**config.mk**
```make
export PLATFORM = asap7
export DESIGN_NAME = ff_gain_stage
export DESIGN_NICKNAME = d
export VERILOG_FILES = /design/src/rtl/ff_gain_stage.sv
export SDC_FILE = /design/constraint.sdc
export NUM_CORES = 1
export LEC_CHECK = 0
export BUFFER_PORTS_ARGS = -buffer_cell BUFx2_ASAP7_75t_R
export CELL_PAD_IN_SITES_DETAIL_PLACEMENT = 0
export CELL_PAD_IN_SITES_GLOBAL_PLACEMENT = 1
export CORE_MARGIN = 1.5
export CORE_UTILIZATION = 49
export CORNER = TC
export DETAILED_ROUTE_END_ITERATION = 10
export PLACE_DENSITY_LB_ADDON = 0.1
export SYNTH_ARGS = -nofsm -noshare
export SYNTH_HDL_FRONTEND = slang
export SYNTH_SLANG_ARGS = --single-unit
```
**constraint.sdc**
```tcl
# times in ps, capacitances in fF
create_clock -name clk -period 940 [get_ports clk]
set_input_delay 0 -clock clk [delete_from_list [all_inputs] [get_ports clk]]
set_output_delay 0 -clock clk [all_outputs]
set_load 1 [all_outputs]
```
**src/rtl/ff_gain_stage.sv**
```systemverilog
// Feed-forward gain stage: signed sample x fixed-point gain, round half up, saturate.
// Gain changes are deferred to the gaps between pulses; saturations are counted per pulse.
module ff_gain_stage #(
    parameter int DATA_W   = 16,
    parameter int COEF_W   = 7,
    parameter int SHIFT    = 4,
    parameter int GAIN_RST = 16,
    parameter int CNT_W    = 10
) (
    input  logic                     clk,
    input  logic                     rst_n,
    input  logic                     store_strb,
    input  logic signed [DATA_W-1:0] din,
    input  logic signed [COEF_W-1:0] gain,
    input  logic                     gain_wr,
    output logic signed [DATA_W-1:0] dout,
    output logic                     store_strb_out,
    output logic signed [COEF_W-1:0] gain_active,
    output logic                     gain_pending,
    output logic [CNT_W-1:0]         sat_count,
    output logic                     sat_flag
);
    localparam int PROD_W = DATA_W + COEF_W;
    localparam logic signed [PROD_W:0] RND_HALF = (PROD_W+1)'(2 ** (SHIFT-1));
    localparam logic signed [PROD_W:0] Q_MAX    = (PROD_W+1)'((2 ** (DATA_W-1)) - 1);
    localparam logic signed [PROD_W:0] Q_MIN    = ~Q_MAX;

    typedef enum logic [1:0] {IDLE, PULSE, DRAIN} state_t;

    function automatic logic signed [PROD_W:0] round_shift(input logic signed [PROD_W-1:0] p);
        logic signed [PROD_W:0] r;
        r = (PROD_W+1)'(p) + RND_HALF;
        return r >>> SHIFT;
    endfunction

    function automatic logic is_clamped(input logic signed [PROD_W:0] q);
        return (q > Q_MAX) || (q < Q_MIN);
    endfunction

    function automatic logic signed [DATA_W-1:0] saturate(input logic signed [PROD_W:0] q);
        if (q > Q_MAX) return {1'b0, {(DATA_W-1){1'b1}}};
        if (q < Q_MIN) return {1'b1, {(DATA_W-1){1'b0}}};
        return q[DATA_W-1:0];
    endfunction

    logic signed [PROD_W-1:0] prod_p0;
    logic signed [PROD_W-1:0] prod_p1;
    logic signed [PROD_W:0]   q_p1;
    logic                     vld_p1;
    logic                     sat_p2;
    logic                     vld_p3;
    logic [CNT_W-1:0]         run_cnt;
    logic [CNT_W-1:0]         run_cnt_next;
    logic signed [COEF_W-1:0] gain_pend;
    logic [1:0]               drain_cnt;
    state_t                   state;

    // Stage 0 -> 1: gated product
    assign prod_p0 = store_strb ? PROD_W'(din) * PROD_W'(gain_active) : '0;

    always_ff @(posedge clk or negedge rst_n) begin
        if (!rst_n) begin
            prod_p1 <= '0;
            vld_p1  <= 1'b0;
        end else begin
            prod_p1 <= prod_p0;
            vld_p1  <= store_strb;
        end
    end

    // Stage 1 -> 2: round, saturate, register output
    assign q_p1 = round_shift(prod_p1);

    always_ff @(posedge clk or negedge rst_n) begin
        if (!rst_n) begin
            dout           <= '0;
            sat_p2         <= 1'b0;
            store_strb_out <= 1'b0;
            vld_p3         <= 1'b0;
        end else begin
            dout           <= saturate(q_p1);
            sat_p2         <= is_clamped(q_p1);
            store_strb_out <= vld_p1;
            vld_p3         <= store_strb_out;
        end
    end

    // Running count restarts on the first output sample of a pulse, which may itself be clamped
    always_comb begin
        run_cnt_next = run_cnt;
        if (store_strb_out && !vld_p3)
            run_cnt_next = CNT_W'(sat_p2);
        else if (store_strb_out && sat_p2 && (run_cnt != '1))
            run_cnt_next = run_cnt + 1'b1;
    end

    always_ff @(posedge clk or negedge rst_n) begin
        if (!rst_n) begin
            state        <= IDLE;
            drain_cnt    <= '0;
            gain_active  <= COEF_W'(GAIN_RST);
            gain_pend    <= '0;
            gain_pending <= 1'b0;
            run_cnt      <= '0;
            sat_count    <= '0;
            sat_flag     <= 1'b0;
        end else begin
            run_cnt <= run_cnt_next;
            case (state)
                IDLE: begin
                    if (store_strb) begin
                        state <= PULSE;
                    end else if (gain_pending) begin
                        gain_active  <= gain_pend;
                        gain_pending <= 1'b0;
                    end
                end
                PULSE: begin
                    if (!store_strb) begin
                        state     <= DRAIN;
                        drain_cnt <= 2'd2;
                    end
                end
                DRAIN: begin
                    if (store_strb) begin
                        sat_count <= run_cnt_next;
                        sat_flag  <= (run_cnt_next != '0);
                        state     <= PULSE;
                    end else if (drain_cnt == 2'd1) begin
                        sat_count <= run_cnt_next;
                        sat_flag  <= (run_cnt_next != '0);
                        state     <= IDLE;
                    end else begin
                        drain_cnt <= drain_cnt - 2'd1;
                    end
                end
                default: state <= IDLE;
            endcase
            // A write landing on the apply cycle is kept pending for the next gap
            if (gain_wr) begin
                gain_pend    <= gain;
                gain_pending <= 1'b1;
            end
        end
    end

endmodule

```
* Word level (Yosys, flattened, before mapping) *
Cells that the tools add are included.
W data, S select, Z words.

cells by class
  $add $sub $neg = 3
  multiply operators = 1
  $lt $le $gt $ge = 2
  eq/ne operators = 10
  muxes and demuxes = 25
  bitwise gates (word level) = 1
  reductions and logical operators = 15

operator list
  cell                     number
  $mux W16                 4
  $mux W10                 4
  $add A23 B5 Y24 const B  1
  $mul A16 B7 Y23          1
  $mux W23                 1
  $gt A20 B16 Y1 const B   1
  $lt A20 B16 Y1 const B   1
  $mux W2                  6
  $add A10 B1 Y10 const B  1
  $ne A10 B10 Y1 const B   1
  $reduce_bool A10 Y1      1
  $mux W1                  8
  $ne A2 B2 Y1 const B     4
  $pmux W2 S3              1
  $reduce_and A3 Y1        2
  $reduce_bool A2 Y1       3
  $eq A2 B1 Y1 const B     2
  $pmux W2 S2              1
  $reduce_and A2 Y1        2
  $reduce_and A4 Y1        1
  $logic_and A1 B1 Y1      3
  $ne A3 B3 Y1 const B     1
  $eq A2 B2 Y1 const B     1
  $logic_not A2 Y1         1
  5 further kinds          5

storage, ports and cells
  register bits = 83
  output and inout bits = 36
  word-level logic and storage cells = 71

* Logic depth before layout (Yosys ltp) *
Gate-level depths: netlist of the first run.

  depth in word-level cells = 7
  gate-level depth with buffers = 19
  mapped depth without buffers = 18

* Worst setup path after synthesis of the first run *
OpenSTA, ideal clock, no wires.

  kind = register to register
  start point = register gain_active[0]
  end point = register prod_p1[21]
  arrival time = 713.5 ps
  required time = 917.9 ps
  path slack = 204.4 ps
  cell stages (with the launch flop) = 19
  period minus slack after synthesis = 735.6 ps
  cells stage by stage = DFFASRHQNx1 INVx1 BUFx2 BUFx2 BUFx2 NAND2x1 FAx1 INVx1 FAx1 FAx1 INVx1 FAx1 MAJx2 OA21x2 OR5x1 AO221x1 OA21x2 OR4x1 NAND2x1

on the way
  longest elaborated chain between the ends = 2

RTL lines
  element                 RTL line  RTL
  from (decl)             18        output logic signed [COEF_W-1:0] gain_active,
  from (signal assigned)  101       gain_active <= COEF_W'(GAIN_RST);
  from (signal assigned)  114       gain_active <= gain_pend;
  $mul A16 B7 Y23         59        assign prod_p0 = store_strb ? PROD_W'(din) * PROD_W'(gain_active) : '0;
  $mux W23                59
  net prod_p0[21]         46        logic signed [PROD_W-1:0] prod_p0;
  to (signal assigned)    66        prod_p1 <= prod_p0;
  to (decl)               47        logic signed [PROD_W-1:0] prod_p1;

The timed path passes the listed nets, and every way through them passes these cells.
A chain may end at the register's enable or synchronous reset.

* Final worst setup path of the first run *
  start point = register gain_active[2]
  end point = register prod_p1[21]

The elaborated chain is that of the path after synthesis.

==> results of run 1 <==
## area by class of cell
type,count,area [um^2]
tap,106,3.091
clock buffer,12,1.531
timing repair buffer,102,7.509
fill,1198,90.85
inverter,161,7.071
sequential,80,30.33
multi-input combinational,545,65.27
tie,80,3.499
clock inverter,3,0.2624
## sequential cells by signal (all words and copies together) (netlist names), 2 cells and up
register / cells
sat_count: 10
run_cnt: 10
gain_active: 7
dout: 16
gain_pend: 7
prod_p1: 20
state: 2
drain_cnt: 2
## synthesized netlist by cell type, types with 24 or more instances
master,instances,area share [%]
DFFASRHQNx1,80,29
XOR2x2,37,5.6
INVx1,160,6.6
XNOR2x2,24,3.7
NAND2x1,24,2.0
BUFx2,35,2.4
NOR2x1,48,4.0
FAx1,82,16
AND2x2,109,9.0
AND3x1,31,2.6
OA21x2,24,2.3
AO21x1,38,3.2
## stage by stage
step / area (um^2) / worst slack, ps
after CTS: 118.1 / 106.5
after detailed placement: 114.2 / 111.3
after global routing: 118.6 / 73.90
final: 118.6 / 99.11
after global placement: 114.2 / 133.3
after floorplan: 108.8 / 204.4
## per-layer routing
metal / track usage (%) / share of wire [%]
M4: 1.929 / 7.6
M7: 0 / 0
M3: 16.09 / 52
M6: 0 / 0
M5: 1.518 / 2.4
M2: 17.81 / 38
## logic make-up (layout without fill, tap and decap cells)
logic type	after synthesis	after routing
other cells	1	80
flops	80	80
simple gates	264	264
compound gates	123	123
buf+inv	197	278
fa+ha+maj	97	97
xor+xnor	61	61
## path summary, 6_finish.rpt
| kind | depth (start not counted) | to | slack [ps] | startpoint |
|---|---|---|---|---|
| max in group asynchronous | 5 | gain_active[4] | 857 | rst_n |
| max | 16 | prod_p1[21] | 99 | gain_active[2] |
| min | 5 | gain_pend[0] | 4 | gain[0] |
| min reg2reg | 1 | store_strb_out | 46 | vld_p1 |
| min in group asynchronous | 5 | run_cnt[5] | 7 | rst_n |
| max reg2reg | 16 | prod_p1[21] | 99 | gain_active[2] |
## layout by cell type (no fill, tap or decap), drive strengths merged
master     instances
BUF              114
OAI21             15
OA222              3
FA                82
OA211              3
OA31               1
DFFASRHQN         80
OA21              24
MAJ               15
XNOR2             24
AND3              31
NOR2              48
NAND2             25
INV              164
TIEHI             80
AO221              1
OR5                6
AO21              48
AOI211             1
OR3               19
AOI21             20
OR2               12
XOR2              37
AND2             109
AND4               5
OA22               4
AND5               1
AO22               1
OR4                8
AO32               2
## tightest hold or removal path, delay by kind of cell
kind | cells | cell delay, ps
AO/OA/AOI/OAI | 1 | 18
buffers and inverters | 4 | 67
==> flow_metrics.env, run 1 <==
export IMPL_placementRows=53
export IMPL_die_y_um=17.67
export IMPL_synthesis_instances=823
export IMPL_finalMaxSlewViolations=0
export IMPL_cap_violations=0
export IMPL_cp_slowest_cell="FAx1"
export IMPL_synth_comb_area_leader="simple AND/OR/NAND/NOR gates"
export IMPL_synth_xor_area_share_pct=9.283
export IMPL_synthArstFlopShare_pct=100.0
export IMPL_die_x_um=17.67
export IMPL_yosysWarnings=1
export IMPL_fin_setup_tns_ps=0
export IMPL_synth_distinct_cells=34
export IMPL_routedWlPerCell_um=1.719
export IMPL_crit_arrival_ps=885
export IMPL_ctsLongestPathBuffers=2
export IMPL_port_buffers=62
export IMPL_startpoint_type="flop"
export IMPL_synthSimpleGateAreaFrac_pct=22.34
export IMPL_fmax_mhz=1189
export IMPL_dr_wl_m3_um=969
export IMPL_cp_cell_sequence="INVx1 -> AND2x2 -> FAx1 -> INVx1 -> FAx1 -> FAx1 -> FAx1 -> INVx1 -> FAx1 -> MAJx2 -> OA21x2 -> OR5x1 -> AO221x1 -> OA21x2 -> OR4x1 -> NAND2x1"
export IMPL_hold_buffers=29
export IMPL_ant_nets=0
export IMPL_cpLargestDelayFamily="adder cells"
export IMPL_crit_path_max_fanout=17
export IMPL_drc=0
export IMPL_m4_length_um=143
export IMPL_clk_pin_slew_ps=26
export IMPL_vias=6917
export IMPL_ys_seq_area_share_pct=28.78
export IMPL_status="finished clean"
export IMPL_synthesis_area_um2=105.4
export IMPL_coreArea_um2=209.4
export IMPL_ios=63
export IMPL_diodes=0
export IMPL_clk_latency_ps=65
export IMPL_slowest_delay_ps=98
export IMPL_grt_usage_pct=7.689
export IMPL_drive_above_1_share_pct=36.72
export IMPL_cp_required_ps=984
export IMPL_hold_violations=0
export IMPL_ys_flop_type="DFFASRHQNx1"
export IMPL_drt_total_wl_um=1872
export IMPL_setup_violations_final=0
export IMPL_htreeDepth=3
export IMPL_dr_pass1_iters=4
export IMPL_clock_sinks=80
export IMPL_grt_pass1_wl_um=3166
export IMPL_cts_made_buffers=9
export IMPL_fin_crit_sh_pct=89.46
export IMPL_cts_tree="built"
export IMPL_clock_skew_ps=5.970
export IMPL_layoutNonFillerInstCount=1089
export IMPL_start_util_pct=50.32
export IMPL_grt_max_degree=48
export IMPL_final_net_count=1088
export IMPL_rsz0062_at_grt="false"
export IMPL_endpoint_kind="flop"
export IMPL_post_cts_resized=0
export IMPL_gp_congestion=0.5563
export IMPL_via_per_inst=6.352
export IMPL_fin_worst_hold_slack_ps=4.087
export IMPL_worstMarginPinSlew_ps=194.2
export IMPL_layout_min_cycle_time_ps=840.9
export IMPL_slew_headroom_pct=39.31
export IMPL_cts_setup_buffers=0
export IMPL_crit_type="reg2reg"
export IMPL_synth_compound_area_share_pct=12.56
export IMPL_drt_iter0_markers=159
export IMPL_die_area_um2=312.1
export IMPL_dp_hpwl_um=1522
export IMPL_cp_num_buf_inv=3
export IMPL_synth_adder_area_share_pct=17.75
export IMPL_syn_to_final_growth_pct=12.51
export IMPL_grt_ovfl_total=0
export IMPL_wl_m2_um=715
export IMPL_utilization_pct=56.62
export IMPL_grt_pass1_vias=6689
export IMPL_hp_class="in2reg"
export IMPL_cts_root_buf="BUFx4"
export IMPL_cp_common_cell="FAx1"
export IMPL_syn_avg_cell_area_um2=0.1280
export IMPL_dpl_cell_count=1039
export IMPL_ys_seq_elements=80
Power of run 1 is left out: the tool's default activity adds up to more than one toggle a clock period on the data nets, which glitch-free logic cannot reach.
==> run 2: changes to the inputs <==
ABC_AREA = 1   (was not set)
==> run 2 against run 1 <==
Routed wire length fell by 1.9%. First-iteration DRC count fell by 4.4%. Clock skew fell by 0.59 ps. Global-route usage fell by 0.42 points. Core utilization fell by 0.41 points. Largest cell class unchanged. Register-to-register slack improved by 110 ps. Highest routed layer unchanged. Critical endpoint is now prod_p1[19]. Critical path depth fell by 2. Fmax rose by 15%. Sequential share of layout area fell by 1.5 points.
==> flow_metrics.env, run 2 <==
export IMPL_status="finished clean"
export IMPL_final_cell_area_um2=125.8
export IMPL_clk_pin_slew_ps=29
export IMPL_grt_ovfl_total=0
export IMPL_ctsLongestPathBuffers=2
export IMPL_start_util_pct=50.02
export IMPL_cp_required_ps=986
export IMPL_vias=6961
export IMPL_cp_slowest_cell="DFFASRHQNx1"
export IMPL_layout_min_cycle_time_ps=728.5
export IMPL_endpoint_kind="flop"
export IMPL_layout_commonest_cell="INVx1"
export IMPL_post_cts_resized=0
export IMPL_synth_distinct_cells=30
export IMPL_via_per_inst=5.786
export IMPL_drc=0
export IMPL_p_per_area_nw_per_um2=8153
export IMPL_drive_above_1_share_pct=22.51
export IMPL_rsz0062_at_grt="false"
export IMPL_cap_violations=0
export IMPL_mostFrequentLayoutCells="INVx1 (220), NOR2x1 (183), BUFx2 (99), FAx1 (82)"
export IMPL_fin_setup_tns_ps=0
export IMPL_cp_common_cell="FAx1"
export IMPL_drt_total_wl_um=1836
export IMPL_reg2reg_slack_ps=212
export IMPL_cts_root_buf="BUFx4"
export IMPL_final_net_count=1197
export IMPL_setup_violations_final=0
export IMPL_gp_congestion=0.5456
export IMPL_p_leak_nw=81.45
export IMPL_setup_worst_path_start="gain_active[1]"
export IMPL_grt_max_degree=49
export IMPL_yosys_top_cells_count="INVx1 (220), NOR2x1 (183), FAx1 (82)"
export IMPL_fillers=1316
export IMPL_synth_top_area_share_pct=27.10
export IMPL_grt_usage_pct=7.271
export IMPL_hold_depth=5
export IMPL_syn_to_final_growth_pct=12.38
export IMPL_synth_area_leaders="DFFASRHQNx1 (27%), FAx1 (15%), NOR2x1 (14%), INVx1 (8.6%), XOR2x2 (6.0%)"
export IMPL_die_x_um=18.11
export IMPL_startpoint_type="flop"
export IMPL_clk_latency_ps=66
export IMPL_yosysWarnings=1
export IMPL_hp_class="in2reg"
export IMPL_whs_endpoint="state[1]"
export IMPL_crit_type="reg2reg"
export IMPL_drt_iter0_markers=152
export IMPL_synthesis_instances=923
export IMPL_reg_top3="prod_p1: 20 flops, dout: 16 flops"
export IMPL_die_area_um2=328.0
export IMPL_die_y_um=18.11
export IMPL_grt_pass1_wl_um=3173
export IMPL_htreeDepth=3
export IMPL_ant_nets=0
export IMPL_coreArea_um2=223.7
export IMPL_placementRows=55
export IMPL_grt_pass1_vias=6692
export IMPL_cp_cell_sequence="NOR2x1 -> AND2x2 -> OR3x1 -> FAx1 -> FAx1 -> INVx1 -> FAx1 -> XOR2x2 -> AND2x2 -> AND3x1 -> AO21x1 -> AOI21x1 -> XOR2x2 -> NOR2x1"
export IMPL_diodes=0
export IMPL_clock_skew_ps=5.379
export IMPL_rr_worst_depth=14
export IMPL_ys_flop_type="DFFASRHQNx1"
export IMPL_dpl_cell_count=1150
export IMPL_slowest_delay_ps=133
export IMPL_cts_made_buffers=9
export IMPL_yosysMostFrequentCell="INVx1"
export IMPL_largest_register_ffs=20
export IMPL_fin_crit_sh_pct=77.50
export IMPL_synthesis_area_um2=111.9
export IMPL_fmax_mhz=1373
export IMPL_slew_headroom_pct=37.22
export IMPL_ios=63
export IMPL_regMostFlops="prod_p1"
export IMPL_min_delay_start="store_strb"
export IMPL_rr_endpoint="prod_p1[19]"
export IMPL_clock_sinks=80
export IMPL_ys_seq_area_share_pct=27.10
export IMPL_total_power_mw=1.025
export IMPL_place_area_um2=121.1
export IMPL_cts_tree="built"
export IMPL_finalMaxSlewViolations=0
export IMPL_syn_avg_cell_area_um2=0.1212
export IMPL_irDropWorstVdd_uv=2208
export IMPL_port_buffers=62
export IMPL_routedWlPerCell_um=1.526
export IMPL_yosysTopAreaCell="DFFASRHQNx1"
export IMPL_worstMarginPinSlew_ps=200.9
export IMPL_layoutNonFillerInstCount=1203
export IMPL_hold_violations=0
export IMPL_ys_seq_elements=80
export IMPL_crit_path_max_fanout=16
export IMPL_dr_pass1_iters=4
export IMPL_dp_hpwl_um=1556
export IMPL_crit_arrival_ps=774
export IMPL_synthArstFlopShare_pct=100.0
export IMPL_reg2reg_from="gain_active[1]"
-- run 2: cell types whose count changed after synthesis, sizes merged, moves of 8 or more --
cell / previous run / this run
BUF: 36 / 25
XNOR2: 24 / 14
AND3: 31 / 11
NOR2: 48 / 186
OR3: 19 / 9
INV: 161 / 227
AND2: 109 / 28
OAI21: 15 / 37
OR4: 8 / 0
NAND2: 25 / 62
MAJ: 15 / 0
-- run 2: cell type report --
class	count	area [um^2]	area share, %
Clock buffer	10	1.094	0.8696
Clock inverter	6	0.8456	0.6725
Inverter	227	10.07	8.012
Multi-Input combinational cell	590	69.40	55.19
Sequential cell	80	30.33	24.12
Tap cell	110	3.208	2.551
Tie cell	80	3.499	2.783
Timing Repair Buffer	100	7.305	5.809
-- run 2: how the worst max path moves through the flow --
stage,endpoint,slack [ps]
6_report,prod_p1[19],212
5_1_grt,prod_p1[19],183
4_1_cts,prod_p1[19],212
3_5_place_dp,prod_p1[19],213
3_3_place_gp,prod_p1[19],216
2_1_floorplan,prod_p1[19],293
-- run 2: logic make-up after synthesis --
kind of cell,Yosys count,share of synthesized area [%]
xor+xnor,56,8.026
other cells,1,0.03909
fa+ha+maj,82,14.96
flops,80,27.10
buf+inv,252,10.84
simple gates,315,26.07
compound gates,137,12.96
-- run 2: what timing repair did --
item	CTS	global route
hold buffers	37	0
setup buffers	0	0
hold endpoints to repair	52	0
-- run 2: critical path: cells and delay by family, from the launching register on --
family	cells	cell delay [ps]
AOI/OAI and AO/OA	2	35
and+or+nand+nor	6	222
buffers and inverters	1	19
xor gates and xnor gates	2	81
DFF	1	133
adders and majority gates	3	211
-- run 2: layer usage --
layer	GRT usage, %	wire [um]	part of all wire (%)
M7	0	0	0
M3	13.95	891	49
M6	0	0	0
M4	2.005	163	8.9
M5	1.336	31	1.7
M2	18.34	749	41
-- run 2: stage by stage --
step / util (%) / hold WS, ps / worst slack, ps
floorplan: - / -26.67 / 293.4
global placement: 54.13 / 23.50 / 215.8
detailed placement: 54.13 / 23.83 / 213.5
CTS: 56.21 / 4.372 / 211.9
global route: 56.21 / 5.295 / 183.4
finish: 56.21 / 6.344 / 211.5
-- run 2: power breakdown --
group / total [mW] / internal, mW / switching (mW)
Sequential: 0.171 / 0.135 / 0.0359
Clock: 0.0640 / 0.0248 / 0.0392
Combinational: 0.790 / 0.339 / 0.451
Total: 1.03 / 0.499 / 0.526
No activity file was read; power rests on OpenSTA's default activity.
==> run 3: changes to the inputs <==
CORE_UTILIZATION = 44   (was 49)
clock period = 650 ps   (was 940 ps; I/O delays follow)
==> run 3 against run 2 <==
Critical path depth increased by 5. Largest power group unchanged. Final cell count grew 7.1%. Highest routed layer unchanged. Via count rose by 5.5%. Clock skew up 1.1 ps. Final area rose by 6.8%. Non-clock buffer count grew 79. Sequential share of layout area is 1.5 points lower. Setup slack got worse by 190 ps. Flip-flop and latch count unchanged. Combinational power increased by 67%. Critical path type unchanged. Hold slack gained 1.4 ps.
==> flow_metrics.env, run 3 (same netlist as run 2, synthesis figures left out) <==
export IMPL_status="finished clean"
export IMPL_cts_tree="built"
export IMPL_p_leak_nw=93.76
export IMPL_fmax_mhz=1585
export IMPL_internal_power_mw=0.8447
export IMPL_cp_required_ps=698
export IMPL_grt_ovfl_total=0
export IMPL_port_buffers=62
export IMPL_regMostFlops="prod_p1"
export IMPL_drive_above_1_share_pct=29.01
export IMPL_grt_pass1_wl_um=3306
export IMPL_wl_m2_um=874
export IMPL_syn_to_final_growth_pct=19.97
export IMPL_setup_violations_final=0
export IMPL_finalMaxSlewViolations=0
export IMPL_fin_setup_tns_ps=0
export IMPL_cp_slowest_cell="DFFASRHQNx1"
export IMPL_seqPwrFrac_pct=13.9
export IMPL_clk_latency_ps=66
export IMPL_cap_violations=0
export IMPL_endpoint_kind="flop"
export IMPL_ios=63
export IMPL_grt_pass1_vias=6688
export IMPL_switching_share_pct=48.69
export IMPL_dp_hpwl_um=1647
export IMPL_start_util_pct=44.86
export IMPL_coreArea_um2=249.5
export IMPL_drt_total_wl_um=2025
export IMPL_p_per_area_nw_per_um2=12260
export IMPL_m4_length_um=106
export IMPL_diodes=0
export IMPL_routedWlPerCell_um=1.572
export IMPL_final_net_count=1276
export IMPL_htreeDepth=3
export IMPL_utilization_pct=53.82
export IMPL_combPwrFrac_pct=80.4
export IMPL_placementRows=58
export IMPL_die_y_um=18.95
export IMPL_slowest_delay_ps=75
export IMPL_clock_skew_ps=6.457
export IMPL_dr_wl_m3_um=1007
export IMPL_gp_congestion=0.5458
export IMPL_slew_headroom_pct=37.27
export IMPL_power_share_clock_pct=5.7
export IMPL_fillers=1495
export IMPL_via_per_inst=5.702
export IMPL_largest_register_ffs=20
export IMPL_layout_min_cycle_time_ps=630.7
export IMPL_fin_crit_sh_pct=97.03
export IMPL_hold_violations=0
export IMPL_clk_pin_slew_ps=27
export IMPL_cp_cell_sequence="BUFx6f -> BUFx12f -> XOR2x2 -> AND2x4 -> OR3x2 -> FAx1 -> INVx1 -> FAx1 -> FAx1 -> BUFx3 -> XOR2x2 -> INVx2 -> NOR2x1 -> NAND2x1 -> OR3x1 -> INVx1 -> AOI21x1 -> AND2x2 -> NOR2x1"
export IMPL_rsz0062_at_grt="true"
export IMPL_crit_arrival_ps=679
export IMPL_startpoint_type="flop"
export IMPL_irDropWorstVdd_uv=4708
export IMPL_grt_usage_pct=6.907
export IMPL_ctsLongestPathBuffers=2
export IMPL_drt_iter0_markers=164
export IMPL_die_x_um=18.95
export IMPL_hp_class="in2reg"
export IMPL_cts_made_buffers=9
export IMPL_layout_commonest_cell="INVx1"
export IMPL_clock_sinks=80
export IMPL_crit_path_max_fanout=6
export IMPL_dr_pass1_iters=4
export IMPL_reg2reg_slack_ps=19
export IMPL_vias=7344
export IMPL_reg_top3="prod_p1: 20 flops, dout: 16 flops"
export IMPL_cp_common_cell="FAx1"
export IMPL_crit_type="reg2reg"
export IMPL_p_sw_mw=0.8017
export IMPL_grt_max_degree=45
export IMPL_worstMarginPinSlew_ps=200.7
export IMPL_drc=0
export IMPL_mostFrequentLayoutCells="INVx1 (217), NOR2x1 (173), BUFx2 (102), FAx1 (82)"
export IMPL_cts_root_buf="BUFx4"
export IMPL_ant_nets=0
export IMPL_die_area_um2=359.0
run 3: worst paths after layout:
check                               startpoint        endpoint  cells past startpoint
min in group asynchronous                rst_n  gain_active[4]                      6
worst min register to register          vld_p1  store_strb_out                      1
max in group asynchronous                rst_n  gain_active[3]                      6
worst max-delay path            gain_active[2]     prod_p1[21]                     19
worst min-delay path                store_strb        state[1]                      5
worst max register to register  gain_active[2]     prod_p1[21]                     19
run 3: worst max-delay path: cells and delay by family, from the launching register on:
kind	cells	cell delay, ps
buffers and inverters	6	116
flip-flops	1	75
adder cells (fa/ha/maj)	3	177
AO/OA/AOI/OAI	1	13
XOR/XNOR	2	69
AND/OR/NAND/NOR	7	160
run 3: per-layer routing:
layer	vias up	share of wire (%)	GRT usage (%)
M4	32	5.2	1.478
M2	4098	43	17.58
M7	-	0	0
M1	2944	-	-
M5	0	1.8	1.356
M6	0	0	0
M3	270	50	13.37
run 3: timing repair:
action	in CTS	in global routing
hold buffers	39	0
gates resized for setup	0	19
pin swaps	0	56
setup buffers	2	57
setup endpoints to repair	2	9
hold endpoints to repair	56	0
gates cloned	0	1
run 3: stage by stage:
step           setup WS [ps]  cell area (um^2)  std cells  hold WS, ps  total power, mW
2_1_floorplan          3.403             115.4       1002       -26.67            1.290
3_3_place_gp           1.936             123.2       1174        23.59            1.424
3_5_place_dp          -1.828             123.2       1174        23.58            1.429
4_1_cts               0.5216             128.2       1231        3.830            1.528
5_1_grt               -7.170             134.3       1288        5.076            1.733
6_report               19.28             134.3       1288        7.775            1.647
run 3: power groups by stage:
stage                     clock (mW)  combinational, mW  sequential, mW
after global routing           0.101               1.40           0.232
after global placement             0               1.19           0.236
after CTS                     0.0967               1.20           0.231
after floorplan                    0               1.06           0.229
final                         0.0938               1.32           0.229
after detailed placement           0               1.19           0.236
run 3: layout make-up:
type | count | area, um^2 | area share, %
multi-input cells | 590 | 70.12 | 52.23
clock buffers | 11 | 1.268 | 0.9448
well taps | 116 | 3.383 | 2.520
tie cells | 80 | 3.499 | 2.606
repair buffers | 179 | 14.87 | 11.08
flip-flops and latches | 80 | 30.33 | 22.59
inverters | 227 | 10.12 | 7.537
clock inverters | 5 | 0.6707 | 0.4996
